[config.mk]
export PLATFORM = ihp-sg13g2
export DESIGN_NAME = ctrl_bus_sequencer
export DESIGN_NICKNAME = d
export VERILOG_FILES = /design/src/rtl/ctrl_bus_pkg.sv /design/src/rtl/ctrl_bus_timer.sv /design/src/rtl/ctrl_bus_sequencer.sv
export SDC_FILE = /design/constraint.sdc
export NUM_CORES = 1
export LEC_CHECK = 0
export BUFFER_PORTS_ARGS = -buffer_cell sg13g2_buf_2
export CAP_MARGIN = 15
export CORE_MARGIN = 24
export CORE_UTILIZATION = 60
export CTS_CLUSTER_SIZE = 8
export DETAILED_ROUTE_END_ITERATION = 16
export PLACE_DENSITY_LB_ADDON = 0.3
export SLEW_MARGIN = 20
export SYNTH_ARGS = -nofsm -noshare
export SYNTH_HDL_FRONTEND = slang
export SYNTH_SLANG_ARGS = --single-unit
[constraint.sdc]
create_clock -name clk -period 1.95 [get_ports clk]
set_input_delay 0.0975 -clock clk [delete_from_list [all_inputs] [get_ports clk]]
set_output_delay 0.0975 -clock clk [all_outputs]
set_load 0.005 [all_outputs]
[src/rtl/ctrl_bus_pkg.sv]
// Shared types, register map and request legality rules for the control-bus sequencer.
package ctrl_bus_pkg;

  typedef enum logic [1:0] {
    IDLE   = 2'd0,
    SETTLE = 2'd1,
    LOAD   = 2'd2,
    HOLD   = 2'd3
  } state_e;

  localparam int MAX_REGS = 64;
  localparam int CNT_W    = 8;

  localparam int REG_A    = 0;
  localparam int REG_B    = 1;
  localparam int REG_C    = 2;
  localparam int REG_D    = 3;
  localparam int REG_M1   = 4;
  localparam int REG_M2   = 5;
  localparam int REG_X    = 6;
  localparam int REG_Y    = 7;
  localparam int REG_J1   = 8;
  localparam int REG_J2   = 9;
  localparam int REG_PC   = 10;
  localparam int REG_INC  = 11;
  localparam int REG_INST = 12;
  localparam int REG_CCR  = 13;

  // Relay machine: 14 registers; J1, J2 and CCR are load-only.
  localparam logic [15:0] RELAY_SEL_MASK = 16'h1CFF;
  localparam logic [15:0] RELAY_LD_MASK  = 16'h3FFF;

  function automatic logic req_legal(input int unsigned num_regs,
                                     input logic [31:0] src,
                                     input logic [MAX_REGS-1:0] dst,
                                     input logic [MAX_REGS-1:0] sel_mask,
                                     input logic [MAX_REGS-1:0] ld_mask,
                                     input logic clr);
    logic ok;
    ok = 1'b1;
    if (dst == '0) ok = 1'b0;
    if ((dst & ~ld_mask) != '0) ok = 1'b0;
    if (!clr) begin
      if (src >= num_regs) ok = 1'b0;
      else if (!sel_mask[src[5:0]] || dst[src[5:0]]) ok = 1'b0;
    end
    return ok;
  endfunction

endpackage

[src/rtl/ctrl_bus_timer.sv]
// Loadable down-counter with a zero flag; reloaded on every sequencer state entry.
module ctrl_bus_timer #(
  parameter int W = 8
) (
  input  logic         clk,
  input  logic         reset,
  input  logic         load_i,
  input  logic [W-1:0] load_val_i,
  output logic         zero_o
);

  logic [W-1:0] count_q, count_d;

  always_comb begin
    count_d = count_q;
    if (load_i) count_d = load_val_i;
    else if (count_q != '0) count_d = count_q - 1'b1;
  end

  always_ff @(posedge clk) begin
    if (reset) count_q <= '0;
    else       count_q <= count_d;
  end

  assign zero_o = (count_q == '0);

endmodule

[src/rtl/ctrl_bus_sequencer.sv]
// Break-before-make select/load sequencer for a shared register bus.
// Optional CTRL_BUS_CLR_EN adds req_clr: load zeros into destinations with no source selected.
module ctrl_bus_sequencer
  import ctrl_bus_pkg::*;
#(
  parameter int                  NUM_REGS   = 16,
  parameter int                  IDX_W      = $clog2(NUM_REGS),
  parameter logic [NUM_REGS-1:0] SEL_MASK   = {NUM_REGS{1'b1}},
  parameter logic [NUM_REGS-1:0] LD_MASK    = {NUM_REGS{1'b1}},
  parameter int                  SETTLE_CYC = 2,
  parameter int                  LOAD_CYC   = 1,
  parameter int                  HOLD_CYC   = 1
) (
  input  logic                clk,
  input  logic                reset,
  input  logic                req_valid,
  output logic                req_ready,
  input  logic [IDX_W-1:0]    req_src,
  input  logic [NUM_REGS-1:0] req_dst,
`ifdef CTRL_BUS_CLR_EN
  input  logic                req_clr,
`endif
  output logic [NUM_REGS-1:0] sel,
  output logic [NUM_REGS-1:0] ld,
  output logic                busy,
  output logic                done,
  output logic                err
);

  state_e              state_q, state_d;
  logic [IDX_W-1:0]    src_q, src_d;
  logic [NUM_REGS-1:0] dst_q, dst_d;
  logic                clr_q, clr_d;
  logic [NUM_REGS-1:0] sel_q, sel_d, ld_q, ld_d;
  logic                busy_q, busy_d, done_q, done_d, err_q, err_d;
  logic                tmr_load, tmr_zero;
  logic [CNT_W-1:0]    tmr_val;
  logic                req_clr_w, accept, legal;

`ifdef CTRL_BUS_CLR_EN
  assign req_clr_w = req_clr;
`else
  assign req_clr_w = 1'b0;
`endif

  assign req_ready = (state_q == IDLE) && !reset;
  assign accept    = req_valid && req_ready;
  assign legal     = req_legal(NUM_REGS, 32'(req_src), MAX_REGS'(req_dst),
                               MAX_REGS'(SEL_MASK), MAX_REGS'(LD_MASK), req_clr_w);

  ctrl_bus_timer #(.W(CNT_W)) u_timer (
    .clk        (clk),
    .reset      (reset),
    .load_i     (tmr_load),
    .load_val_i (tmr_val),
    .zero_o     (tmr_zero)
  );

  always_comb begin
    state_d  = state_q;
    src_d    = src_q;
    dst_d    = dst_q;
    clr_d    = clr_q;
    tmr_load = 1'b0;
    tmr_val  = '0;
    done_d   = 1'b0;
    err_d    = 1'b0;
    case (state_q)
      IDLE: begin
        if (accept) begin
          if (legal) begin
            state_d  = SETTLE;
            src_d    = req_src;
            dst_d    = req_dst;
            clr_d    = req_clr_w;
            tmr_load = 1'b1;
            tmr_val  = CNT_W'(SETTLE_CYC - 1);
          end else begin
            err_d = 1'b1;
          end
        end
      end
      SETTLE: begin
        if (tmr_zero) begin
          state_d  = LOAD;
          tmr_load = 1'b1;
          tmr_val  = CNT_W'(LOAD_CYC - 1);
        end
      end
      LOAD: begin
        if (tmr_zero) begin
          if (HOLD_CYC > 0) begin
            state_d  = HOLD;
            tmr_load = 1'b1;
            tmr_val  = CNT_W'(HOLD_CYC - 1);
          end else begin
            state_d = IDLE;
            done_d  = 1'b1;
          end
        end
      end
      HOLD: begin
        if (tmr_zero) begin
          state_d = IDLE;
          done_d  = 1'b1;
        end
      end
      default: state_d = IDLE;
    endcase
    // Outputs are decoded from the next state so they line up with it once registered.
    busy_d = (state_d != IDLE);
    sel_d  = (busy_d && !clr_d) ? (NUM_REGS'(1) << src_d) : '0;
    ld_d   = (state_d == LOAD) ? dst_d : '0;
  end

  always_ff @(posedge clk) begin
    if (reset) begin
      state_q <= IDLE;
      src_q   <= '0;
      dst_q   <= '0;
      clr_q   <= 1'b0;
      sel_q   <= '0;
      ld_q    <= '0;
      busy_q  <= 1'b0;
      done_q  <= 1'b0;
      err_q   <= 1'b0;
    end else begin
      state_q <= state_d;
      src_q   <= src_d;
      dst_q   <= dst_d;
      clr_q   <= clr_d;
      sel_q   <= sel_d;
      ld_q    <= ld_d;
      busy_q  <= busy_d;
      done_q  <= done_d;
      err_q   <= err_d;
    end
  end

  assign sel  = sel_q;
  assign ld   = ld_q;
  assign busy = busy_q;
  assign done = done_q;
  assign err  = err_q;

endmodule

After elaboration in Yosys (flattened, before gate mapping) --
Memory sizes are Yosys's and may differ from the RTL's. Index checks and enable logic that the tools add are counted.
Operators by class: add/subtract/negate cells 1, order comparisons 1, equality and inequality tests 4, shifts and indexed selects 1, muxes and demuxes 30, bitwise logic cells 5, reduce and logical (&&, ||, !) cells 18
Operators by type and width (number):
- 2-to-1 mux 16 bit | 3
- zero test 16 bit | 1
- 2-to-1 mux 8 bit | 2
- << shifter 1 x 4 -> 16 bit (first input constant) | 1
- 2-to-1 mux 1 bit | 14
- 2-to-1 mux 4 bit | 3
- 2-to-1 mux 2 bit | 5
- zero test 8 bit | 1
- one-hot mux 2 bit (4 select lines) | 1
- nonzero test 8 bit | 1
- OR reduction 2 bit | 4
- subtractor 8 x 1 -> 8 bit (second input constant) | 1
- < comparator 4 x 7 -> 1 bit (second input constant) | 1
- == test 2 bit (second input constant) | 3
- NOT 1 bit | 5
- binary-select mux 1 bit (select 4 bit) | 1
- nonzero test 2 bit | 2
- logical AND 1 bit | 3
- zero test 1 bit | 3
- OR reduction 3 bit | 1
- == test 2 x 1 -> 1 bit (second input constant) | 1
- zero test 2 bit | 1
- one-hot mux 1 bit (2 select lines) | 1
- logical OR 1 bit | 1
Word-level totals: register bits after elaboration 66, bits in read-only memories 16, input port bits 23, output and inout port bits 36, memories kept 1
Memories:
- (name not given) | depth 16, bits a word 1, rd ports 1, clocked after Yosys merged registers in 0, write ports 0, RTL line ctrl_bus_pkg.sv:45 | else if (!sel_mask[src[5:0]] || dst[src[5:0]]) ok = 1'b0;

Logic depth before layout (Yosys ltp) --
Gate-level depths: netlist (run 1).
depth in word-level cells 12, gate-level depth with buffers 7, depth with buffers taken out 4

Cells and area by module --
From an unflattened synthesis (run 1), not the netlist that was laid out.
Unflattened totals: cells, all modules 304, area total of the unflattened synthesis 5853.0 µm²
Modules (own cells, without submodules):
- ctrl_bus_sequencer | times used 1, cells each 253, area each 5042.0 µm², seq. area each 2841.4 µm²
- ctrl_bus_timer | times used 1, cells each 51, area each 810.9 µm², seq. area each 391.9 µm²

Worst setup path before layout (run 1) --
No wires, ideal clock.
path kind register to register, from reg u_timer.count_q[4], to reg ld_q[10], in the netlist ld[10], arrival time 1.081 ns, data required time 1.834 ns, setup slack 0.753 ns, cell stages (with the launch flop) 6, buffers on the path 1, period minus slack after synthesis 1.197 ns, path through dfrbpq_1 nor4_1 nand4_1 a21oi_2 buf_2 and2_1
Between the ends: longest elaborated chain between the ends 6, elaborated cells on any way between the ends 8, classes of those cells eq/ne: 1; mux: 4; bitwise: 1; reduce/logical: 2
Ends and longest elaborated chain:
- start, declared | RTL line ctrl_bus_timer.sv:12 | logic [W-1:0] count_q, count_d;
- start signal, assigned | RTL line ctrl_bus_timer.sv:22 | else count_q <= count_d;
- zero test 8 bit (*) | RTL line ctrl_bus_timer.sv:25 | assign zero_o = (count_q == '0);
- 2-to-1 mux 2 bit, on equally long branches | RTL line ctrl_bus_sequencer.sv:103, ctrl_bus_sequencer.sv:84, ctrl_bus_sequencer.sv:91
- one-hot mux 2 bit (4 select lines) (*) | RTL line ctrl_bus_sequencer.sv:68 | case (state_q)
- == test 2 bit (*) | RTL line ctrl_bus_sequencer.sv:113 | ld_d = (state_d == LOAD) ? dst_d : '0;
- NOT 1 bit (no source line) (*)
- OR reduction 2 bit (no source line) (*)
- end signal, assigned | RTL line ctrl_bus_sequencer.sv:133 | ld_q <= ld_d;
- end, declared | RTL line ctrl_bus_sequencer.sv:34 | logic [NUM_REGS-1:0] sel_q, sel_d, ld_q, ld_d;
Every way passes the cells marked *; elsewhere a longest branch is shown, timed or not. A chain may end at the register's enable or synchronous reset.

Worst setup path after layout (run 1) --
from reg u_timer.count_q[4], to reg sel_q[15], in the netlist sel[15]
Between the ends: longest elaborated chain between the ends 7, elaborated cells on any way between the ends 9, classes of those cells mux: 4; bitwise: 1; reduce/logical: 4
Ends and longest elaborated chain:
- zero test 8 bit (*) | RTL line ctrl_bus_timer.sv:25
- 2-to-1 mux 2 bit, on equally long branches | RTL line ctrl_bus_sequencer.sv:103, ctrl_bus_sequencer.sv:84, ctrl_bus_sequencer.sv:91
- one-hot mux 2 bit (4 select lines) (*) | RTL line ctrl_bus_sequencer.sv:68
- nonzero test 2 bit (*) | RTL line ctrl_bus_sequencer.sv:111 | busy_d = (state_d != IDLE);
- logical AND 1 bit (*) | RTL line ctrl_bus_sequencer.sv:112 | sel_d = (busy_d && !clr_d) ? (NUM_REGS'(1) << src_d) : '0;
- NOT 1 bit (no source line) (*)
- OR reduction 2 bit (no source line) (*)
- end signal, assigned | RTL line ctrl_bus_sequencer.sv:132 | sel_q <= sel_d;
- end, declared | RTL line ctrl_bus_sequencer.sv:34
Marks and branches as above.

==> impl_metrics.yaml, run 1 <==
status:
  status: "complete, but fails checks"
  failed_checks: "fanout limit"
hold_path:
  min_to: "src_q[0]"
  hold_path_class: "input port to register"
  hold_depth: 2
  worstHoldStart: "req_src[0]"
power:
  leakage_nw: 168
  p_sw_frac: 0.197
  p_switching_mw: 0.690
  peakVddDrop_mv: 4.23
  internal_power_mw: 2.82
  p_seq_frac: 0.576
  power.density_nw_per_um2: 480
  pwr-share-clk: 0.295
  power_frac_comb: 0.128
timing:
  slew_violations: 0
  tightest_slew_ns: 0.487
  period_share: 0.784
  relSlewSlack: 0.806
  finalSetupViolCount: 0
  hold_viol: 0
  maxClockFrequency_ghz: 0.654
  grt_setup_unrepaired: "no"
  min_period_ns: 1.53
  finClkSkew_ns: 0.00400
  setup_tns_ns: 0
  drv_fanout: 1
global_routing:
  grt_pass1_vias: 2527
  antenna_found_initial: 0
  grt_use_total: 0.0745
  grt_pass1_wl_um: 17500
  gr-total-overflow: 0
  grt_max_degree: 17
setup_path:
  r2r_cells: 4
  r2r_start: "u_timer.count_q[4]"
  path_class: "register to register"
  crit_chain: "nor4_1 -> nand2_1 -> o21ai_1 -> o21ai_1"
  crit_fanout: 8
  slowest_stage: "o21ai_1"
  critical_path_required_ns: 2.14
  arrival_ns: 1.72
  cp-start-kind: "register"
  r2r_setup_slack_ns: 0.42
  cp_common_cell: "o21ai_1"
  max_stage_delay_ns: 0.43
  rr_endpoint: "sel[15]"
  worst_setup_path_end_kind: "register"
drt:
  wl_per_cell_um: 24.7
  drtAntennaViolNets: 0
  vias: 2563
  finalWirelength_um: 11100
  dr.pass1.iters: 5
  via_per_inst: 5.70
  post-route-drc-count: 0
  drtIter0Drc: 308
layout:
  syn2layout_area_growth_pct: 27.8
  fillers: 362
  multi_input_area_um2: 2200
  diodes: 0
  fin_util: 0.793
  regArea_um2: 3230
  fin_area_um2: 7310
  drive_gt1_frac: 0.176
  fin_nets: 461
floorplanning:
  rows: 25
  pin_count: 59
  nWellTaps: 0
  fp.dieW_um: 146
  coreArea_um2: 9210
  initial_core_util: 0.621
  fp.dieH_um: 146
  dieArea_um2: 21200
placement:
  gp_congestion: 0.506
  io_buffers: 58
  post-dp-hpwl_um: 8100
  dpl-instance-area_um2: 6610
logic_synthesis:
  netlist_area_um2: 5720
  avgSynthCellArea_um2: 20.6
  synth_seq_area_share: 0.566
  synth_cell_types: 31
  netlist_instances: 278
  yosysWarnings: 1
  yosys_register_bits: 66
clocking:
  post_cts_resized: 0
  cts_setup_buffers: 0
  h-tree-depth: 4
  clock_sinks: 66
  cts.path.max_buffers: 2
  cts_hold_buffers: 14
  cts_tree: "done"
  cts_buffers: 17
  path_clk_slew_ns: 0.03
  root_buffer: "buf_4"
  worstSkewPairLatency_ns: 0.33
run:
  cap_violations: 0
synthesized netlist by cell type, drive strengths merged:
master	instances	area [um2]
nand3b	3	38.1
xnor2	3	43.5
o21ai	23	209
nand3	17	154
a21oi	6	59.9
nand2b	5	45.4
nor4	14	163
nand2	7	54.4
or4	10	145
and4	1	14.5
nor2b	28	254
mux2	22	399
or3	1	12.7
nor3	10	98.0
nor2	9	65.3
a21o	1	12.7
nand4	6	65.3
dfrbpq	66	3230
and2	18	163
buf	17	256
inv	4	21.8
tiehi	1	7.26
or2	1	9.07
mux4	5	191
power groups by stage:
stage               Clock, mW  Sequential, mW  Combinational [mW]
floorplan                   0            2.03               0.344
global placement            0            2.03               0.411
detailed placement          0            2.04               0.423
CTS                      1.04            2.02               0.443
global route             1.12            2.03               0.499
finish                   1.04            2.02               0.450
sequential cells by signal, indices dropped and copies added (netlist names):
register / count
busy: 1
clr_q: 1
done: 1
dst_q: 16
err: 1
ld: 16
sel: 16
src_q: 4
state_q: 2
u_timer.count_q: 8
cell families (layout without fill, tap and decap cells):
| kind of cell | count (synthesis) | after routing | synth area share |
|---|---|---|---|
| DFF | 66 | 66 | 0.566 |
| and+or+nand+nor | 130 | 130 | 0.224 |
| muxes | 27 | 27 | 0.103 |
| other | 1 | 66 | 0.00127 |
| AOI/OAI and AO/OA | 30 | 30 | 0.0492 |
| xor gates and xnor gates | 3 | 3 | 0.00762 |
| buffers and inverters | 21 | 128 | 0.0486 |
layout by cell type, fill, tap and decap left out:
master,count
dfrbpq_1,66
tiehi,66
buf_2,58
nor2b_1,28
o21ai_1,23
mux2_1,22
buf_1,21
inv_1,18
and2_1,18
nand3_1,17
buf_8,16
dlygate4sd3_1,14
nor4_1,13
or4_1,10
nor3_1,9
nor2_1,9
nand2_1,6
nand4_1,6
mux4_1,5
a21oi_1,5
nand2b_1,5
nand3b_1,3
xnor2_1,3
nand2_2,1
and4_1,1
or3_1,1
nor3_2,1
nor4_2,1
or2_1,1
a21o_1,1
a21oi_2,1
buf_4,1
layer usage:
layer	routed length, um	up-vias	track usage
Metal1	-	1325	-
Metal2	6620	1137	0.220
Metal3	4000	101	0.0922
Metal4	494	0	0.00128
Metal5	0	-	0
layout make-up:
class                           count  area share
Timing Repair Buffer               93       0.124
Tie cell                           66      0.0656
Clock buffer                       17      0.0536
Sequential cell                    66       0.443
Clock inverter                     14      0.0104
Inverter                            4     0.00298
Multi-Input combinational cell    190       0.301
how the worst max path moves through the flow:
stage / startpoint / to / slack [ns]
finish: u_timer.count_q[4] / sel[15] / 0.42
global route: u_timer.count_q[4] / sel[15] / 0.24
CTS: req_dst[1] / dst_q[2] / 0.47
detailed placement: u_timer.count_q[4] / sel[0] / 0.49
global placement: req_src[1] / dst_q[2] / 0.53
floorplan: u_timer.count_q[4] / ld[10] / 0.75
worst max-delay path: cells and delay by family (launching register included):
kind / cells / cell delay (ns)
flops: 1 / 0.22
simple gates: 2 / 0.57
compound gates: 2 / 0.59
metrics by stage:
stage	worst slack [ns]	power, mW	hold WS [ns]	cells
6_report	0.421	3.51	0.0233	450
4_1_cts	0.471	3.50	0.0144	450
5_1_grt	0.243	3.65	0.00595	450
3_3_place_gp	0.534	2.44	0.257	405
3_5_place_dp	0.487	2.46	0.260	405
2_1_floorplan	0.753	2.37	0.227	343
No activity file was read; power rests on OpenSTA's default activity.
==> run 2, diff against run 1 <==
Settings changed: CORE_UTILIZATION 60 to 50.
Clock period 1.95 ns to 1.3 ns, I/O delays scaled along.
==> run 2 against run 1 <==
The run still ends with fanout limit unresolved. Final cell count is 4.7% higher. Non-clock buffer count is 21 higher. Wire length is 0.67% lower. Critical path type is now input port to register.
==> impl_metrics.yaml, run 2 (synthesis gave the netlist of run 1 again) <==
clocking:
  cts_tree: "done"
  root_buffer: "buf_4"
  worstSkewPairLatency_ns: 0.33
  clock_sinks: 66
  cts_buffers: 17
  cts.path.max_buffers: 2
  h-tree-depth: 4
  path_clk_slew_ns: 0.03
timing:
  period_share: 0.972
  grt_setup_unrepaired: "no"
  setup_ws_ns: 0.0364
  maxClockFrequency_ghz: 0.791
  tightest_slew_ns: 0.294
  drv_fanout: 1
  finClkSkew_ns: 0.00346
  min_period_ns: 1.26
  slew_violations: 0
  setup_tns_ns: 0
  relSlewSlack: 0.883
  finalSetupViolCount: 0
  hold_viol: 0
floorplanning:
  initial_core_util: 0.526
  rows: 27
  dieArea_um2: 24000
  pin_count: 59
  fp.dieH_um: 155
  nWellTaps: 0
  fp.dieW_um: 155
  coreArea_um2: 10900
global_routing:
  grt_pass1_vias: 2588
  grt_use_total: 0.0651
  metal4_usage: 0
  grtUsagemetal2: 0.187
  antenna_found_initial: 0
  grt_util_metal3: 0.0858
  busiest_layer: "Metal2"
  grt_max_degree: 17
  grt_pass1_wl_um: 17400
  gr-total-overflow: 0
drt:
  wl_per_cell_um: 23.4
  via_per_inst: 5.46
  drtIter0Drc: 211
  drtAntennaViolNets: 0
  vias: 2570
  post-route-drc-count: 0
  finalWirelength_um: 11000
  dr.pass1.iters: 4
setup_path:
  slowest_stage: "dlygate4sd3_1"
  arrival_ns: 1.48
  worst_setup_path_end_kind: "register"
  critical_path_required_ns: 1.51
  crit_chain: "dlygate4sd3_1 -> buf_2 -> nor4_1 -> and4_2 -> or3_1 -> buf_1 -> mux2_1"
  crit_fanout: 6
  crit_family: "buffers and inverters"
  worstPathBufferInverterCount: 3
  path_class: "input port to register"
  max_stage_delay_ns: 0.37
  cp-start-kind: "input port"
layout:
  drive_gt1_frac: 0.191
  regArea_um2: 3230
  syn2layout_area_growth_pct: 31.4
  multi_input_area_um2: 2200
  fillers: 514
  fin_nets: 482
  diodes: 0
  layout_common_cells: "dfrbpq_1 (66), tiehi (66), buf_2 (66)"
  fin_util: 0.690
  layout.cells.non_filler: 471
status:
  status: "complete, but fails checks"
  failed_checks: "fanout limit"
power:
  peakVddDrop_mv: 7.19
  internal_power_mw: 4.28
  power_frac_comb: 0.141
  p_seq_frac: 0.567
  pwr-share-clk: 0.292
  p_switching_mw: 1.06
  p_sw_frac: 0.198
  power.density_nw_per_um2: 710
  leakage_nw: 257
hold_path:
  hold_path_class: "input port to register"
placement:
  place_ws_ns: 0.0363
  gp_congestion: 0.510
  post-dp-hpwl_um: 8460
  dp.cells: 423
  io_buffers: 58
run:
  cap_violations: 0
==> run 2: changes by cell type in the layout (fill, tap and decap cells not counted) <==
cell	delta
buf_4	+2
buf_1	+9
and4_2	+1
and4_1	-1
dlygate4sd3_1	+2
buf_2	+8
==> run 2: power by group through the flow <==
stage | Sequential (mW) | Combinational [mW] | Clock, mW
2_1_floorplan | 3.04 | 0.516 | 0
3_5_place_dp | 3.05 | 0.710 | 0
3_3_place_gp | 3.04 | 0.690 | 0
4_1_cts | 3.02 | 0.745 | 1.59
6_report | 3.03 | 0.753 | 1.56
5_1_grt | 3.03 | 0.835 | 1.69
==> run 2: final cells by class <==
cell class	count	area share
tie cells	66	0.0638
repair buffers	114	0.147
clock inverters	14	0.0101
flip-flops and latches	66	0.431
inverters	4	0.00290
multi-input cells	190	0.293
clock buffers	17	0.0522
==> run 2: per-layer routing <==
metal	routed length (um)	up-vias
Metal4	372	0
Metal3	4060	68
Metal1	-	1362
Metal2	6600	1140
Metal5	0	-
==> run 2: timing repair <==
action,4_1_cts,5_1_grt
hold endpoints to repair,16,0
hold buffers,16,0
endpoints found under the setup margin,0,18
setup buffers,0,1
resized for setup,0,4
==> run 2: per-stage QoR <==
step / hold WS, ns / power (mW) / area (um2)
global route: 0.0111 / 5.56 / 7510
finish: 0.0255 / 5.33 / 7510
detailed placement: 0.264 / 3.76 / 6750
global placement: 0.258 / 3.73 / 6750
floorplan: 0.173 / 3.56 / 6190
CTS: 0.00992 / 5.36 / 7480
==> run 2: final timing paths <==
kind	from	cells after the start	to	slack, ns
worst max register to register	u_timer.count_q[5]	6	sel[7]	0.12
worst max-delay path	req_dst[7]	7	dst_q[11]	0.04
worst min register to register	dst_q[3]	1	ld[3]	0.27
worst min-delay path	req_dst[5]	3	dst_q[5]	0.03
==> run 2: tightest hold or removal path: cells and delay by family <==
kind          cells  cell delay, ns
mux               1            0.11
buf+inv           1            0.07
simple gates      1            0.07
==> run 3, diff against run 2 <==
Settings changed: CORE_UTILIZATION 50 to 45.
==> run 3 against run 2 <==
The run still ends with fanout limit unresolved. Cell area grew 0.12%. Die area is 7.6% higher. Global-route usage down 0.70 points. First-iteration DRC count down 28%. Combinational power barely moved. Critical path type unchanged.
==> impl_metrics.yaml, run 3 (synthesis gave the netlist of run 1 again) <==
power:
  p_seq_frac: 0.569
  internal_power_mw: 4.28
  power.density_nw_per_um2: 707
  pwr-share-clk: 0.290
  leakage_nw: 347
  power_frac_comb: 0.142
  power_mw: 5.32
  p_switching_mw: 1.04
  peakVddDrop_mv: 7.79
  p_sw_frac: 0.195
status:
  status: "complete, but fails checks"
  failed_checks: "fanout limit"
timing:
  hold_viol: 0
  setup_ws_ns: 0.0568
  min_period_ns: 1.24
  finClkSkew_ns: 0.0104
  setup_tns_ns: 0
  finalSetupViolCount: 0
  relSlewSlack: 0.869
  holdWs_ns: 0.0314
  period_share: 0.956
  tightest_slew_ns: 0.330
  slew_violations: 0
  drv_fanout: 1
  maxClockFrequency_ghz: 0.804
layout:
  diodes: 0
  syn2layout_area_growth_pct: 31.5
  layout_common_cells: "dfrbpq_1 (66), tiehi (66), buf_2 (62)"
  layout.cells.non_filler: 470
  drive_gt1_frac: 0.183
  fin_nets: 481
global_routing:
  gr-total-overflow: 0
  antenna_found_initial: 0
  grt_pass1_vias: 2554
  grt_use_total: 0.0581
  grt_max_degree: 17
  grt_pass1_wl_um: 16900
drt:
  post-route-drc-count: 0
  vias: 2571
  via_per_inst: 5.47
  dr.pass1.iters: 4
  drtAntennaViolNets: 0
  drtIter0Drc: 151
  wl_per_cell_um: 23.1
  finalWirelength_um: 10900
setup_path:
  max_stage_delay_ns: 0.37
  critical_path_required_ns: 1.52
  r2r_setup_slack_ns: 0.07
  crit_fanout: 8
  slowest_stage: "dlygate4sd3_1"
  crit_chain: "dlygate4sd3_1 -> buf_2 -> mux4_1 -> mux4_1 -> buf_4 -> nor3_2 -> buf_1 -> mux2_1"
  crit_family: "buffers and inverters"
  arrival_ns: 1.46
  worstPathBufferInverterCount: 4
  cp-start-kind: "input port"
  cp_common_cell: "mux4_1"
  worst_setup_path_end_kind: "register"
  path_class: "input port to register"
clocking:
  path_clk_slew_ns: 0.03
  clock_sinks: 66
  h-tree-depth: 4
  cts_buffers: 17
  cts.path.max_buffers: 2
  root_buffer: "buf_4"
  worstSkewPairLatency_ns: 0.33
  cts_tree: "done"
floorplanning:
  fp.dieH_um: 161
  rows: 29
  nWellTaps: 0
  dieArea_um2: 25800
  fp.dieW_um: 161
  coreArea_um2: 12300
  pin_count: 59
  initial_core_util: 0.464
placement:
  gp_congestion: 0.490
  io_buffers: 58
  place_ws_ns: 0.0315
  post-dp-hpwl_um: 8280
  dp.cells: 418
run:
  cap_violations: 0
hold_path:
  hold_path_class: "input port to register"
## run 3: cell types whose count changed in the layout (fill, tap and decap cells not counted)
cell | before | now
and4_2 | 1 | 0
buf_8 | 16 | 17
and4_1 | 0 | 1
buf_1 | 30 | 31
buf_2 | 66 | 62
dlygate4sd3_1 | 16 | 17
## run 3: power by group through the flow
stage | Combinational (mW) | Sequential (mW) | Clock (mW)
after floorplan | 0.516 | 3.04 | 0
after global placement | 0.691 | 3.04 | 0
after detailed placement | 0.701 | 3.05 | 0
after CTS | 0.743 | 3.02 | 1.58
after global routing | 0.842 | 3.03 | 1.67
final | 0.753 | 3.02 | 1.54
## run 3: worst min-delay path, cell delays in order
cell and delay (ns):
buf_2 0.07, nor2b_1 0.07, mux2_1 0.11
## run 3: per-stage QoR
stage | utilization | cell area, um2
after CTS | 0.607 | 7470
after global routing | 0.611 | 7520
after global placement | 0.546 | 6730
after floorplan | - | 6190
after detailed placement | 0.546 | 6730
final | 0.611 | 7520
## run 3: worst paths after layout
path	start	endpoint	cells past startpoint
setup / recovery	req_dst[7]	dst_q[10]	8
hold / removal	req_dst[5]	dst_q[5]	3
setup reg to reg	u_timer.count_q[6]	ld[0]	5
hold reg to reg	dst_q[1]	ld[1]	1
## run 3: repair_timing
| action | CTS | global route |
|---|---|---|
| setup buffers | 0 | 4 |
| resized for setup | 0 | 4 |
| setup endpoints to repair | 0 | 27 |
| hold buffers | 17 | 0 |
| hold endpoints to repair | 17 | 0 |
## run 3: cell type report
type,count,area (um2)
Timing Repair Buffer,113,1120
Inverter,4,21.8
Fill cell,626,4800
Sequential cell,66,3230
Tie cell,66,479
Clock inverter,14,76.2
Clock buffer,17,392
Multi-Input combinational cell,190,2200
## run 3: routing by layer
metal | vias to the layer above | track usage | wire length (um)
Metal5 | - | 0 | 26
Metal4 | 2 | 0 | 492
Metal3 | 79 | 0.0760 | 3910
Metal2 | 1135 | 0.167 | 6440
Metal1 | 1355 | - | -
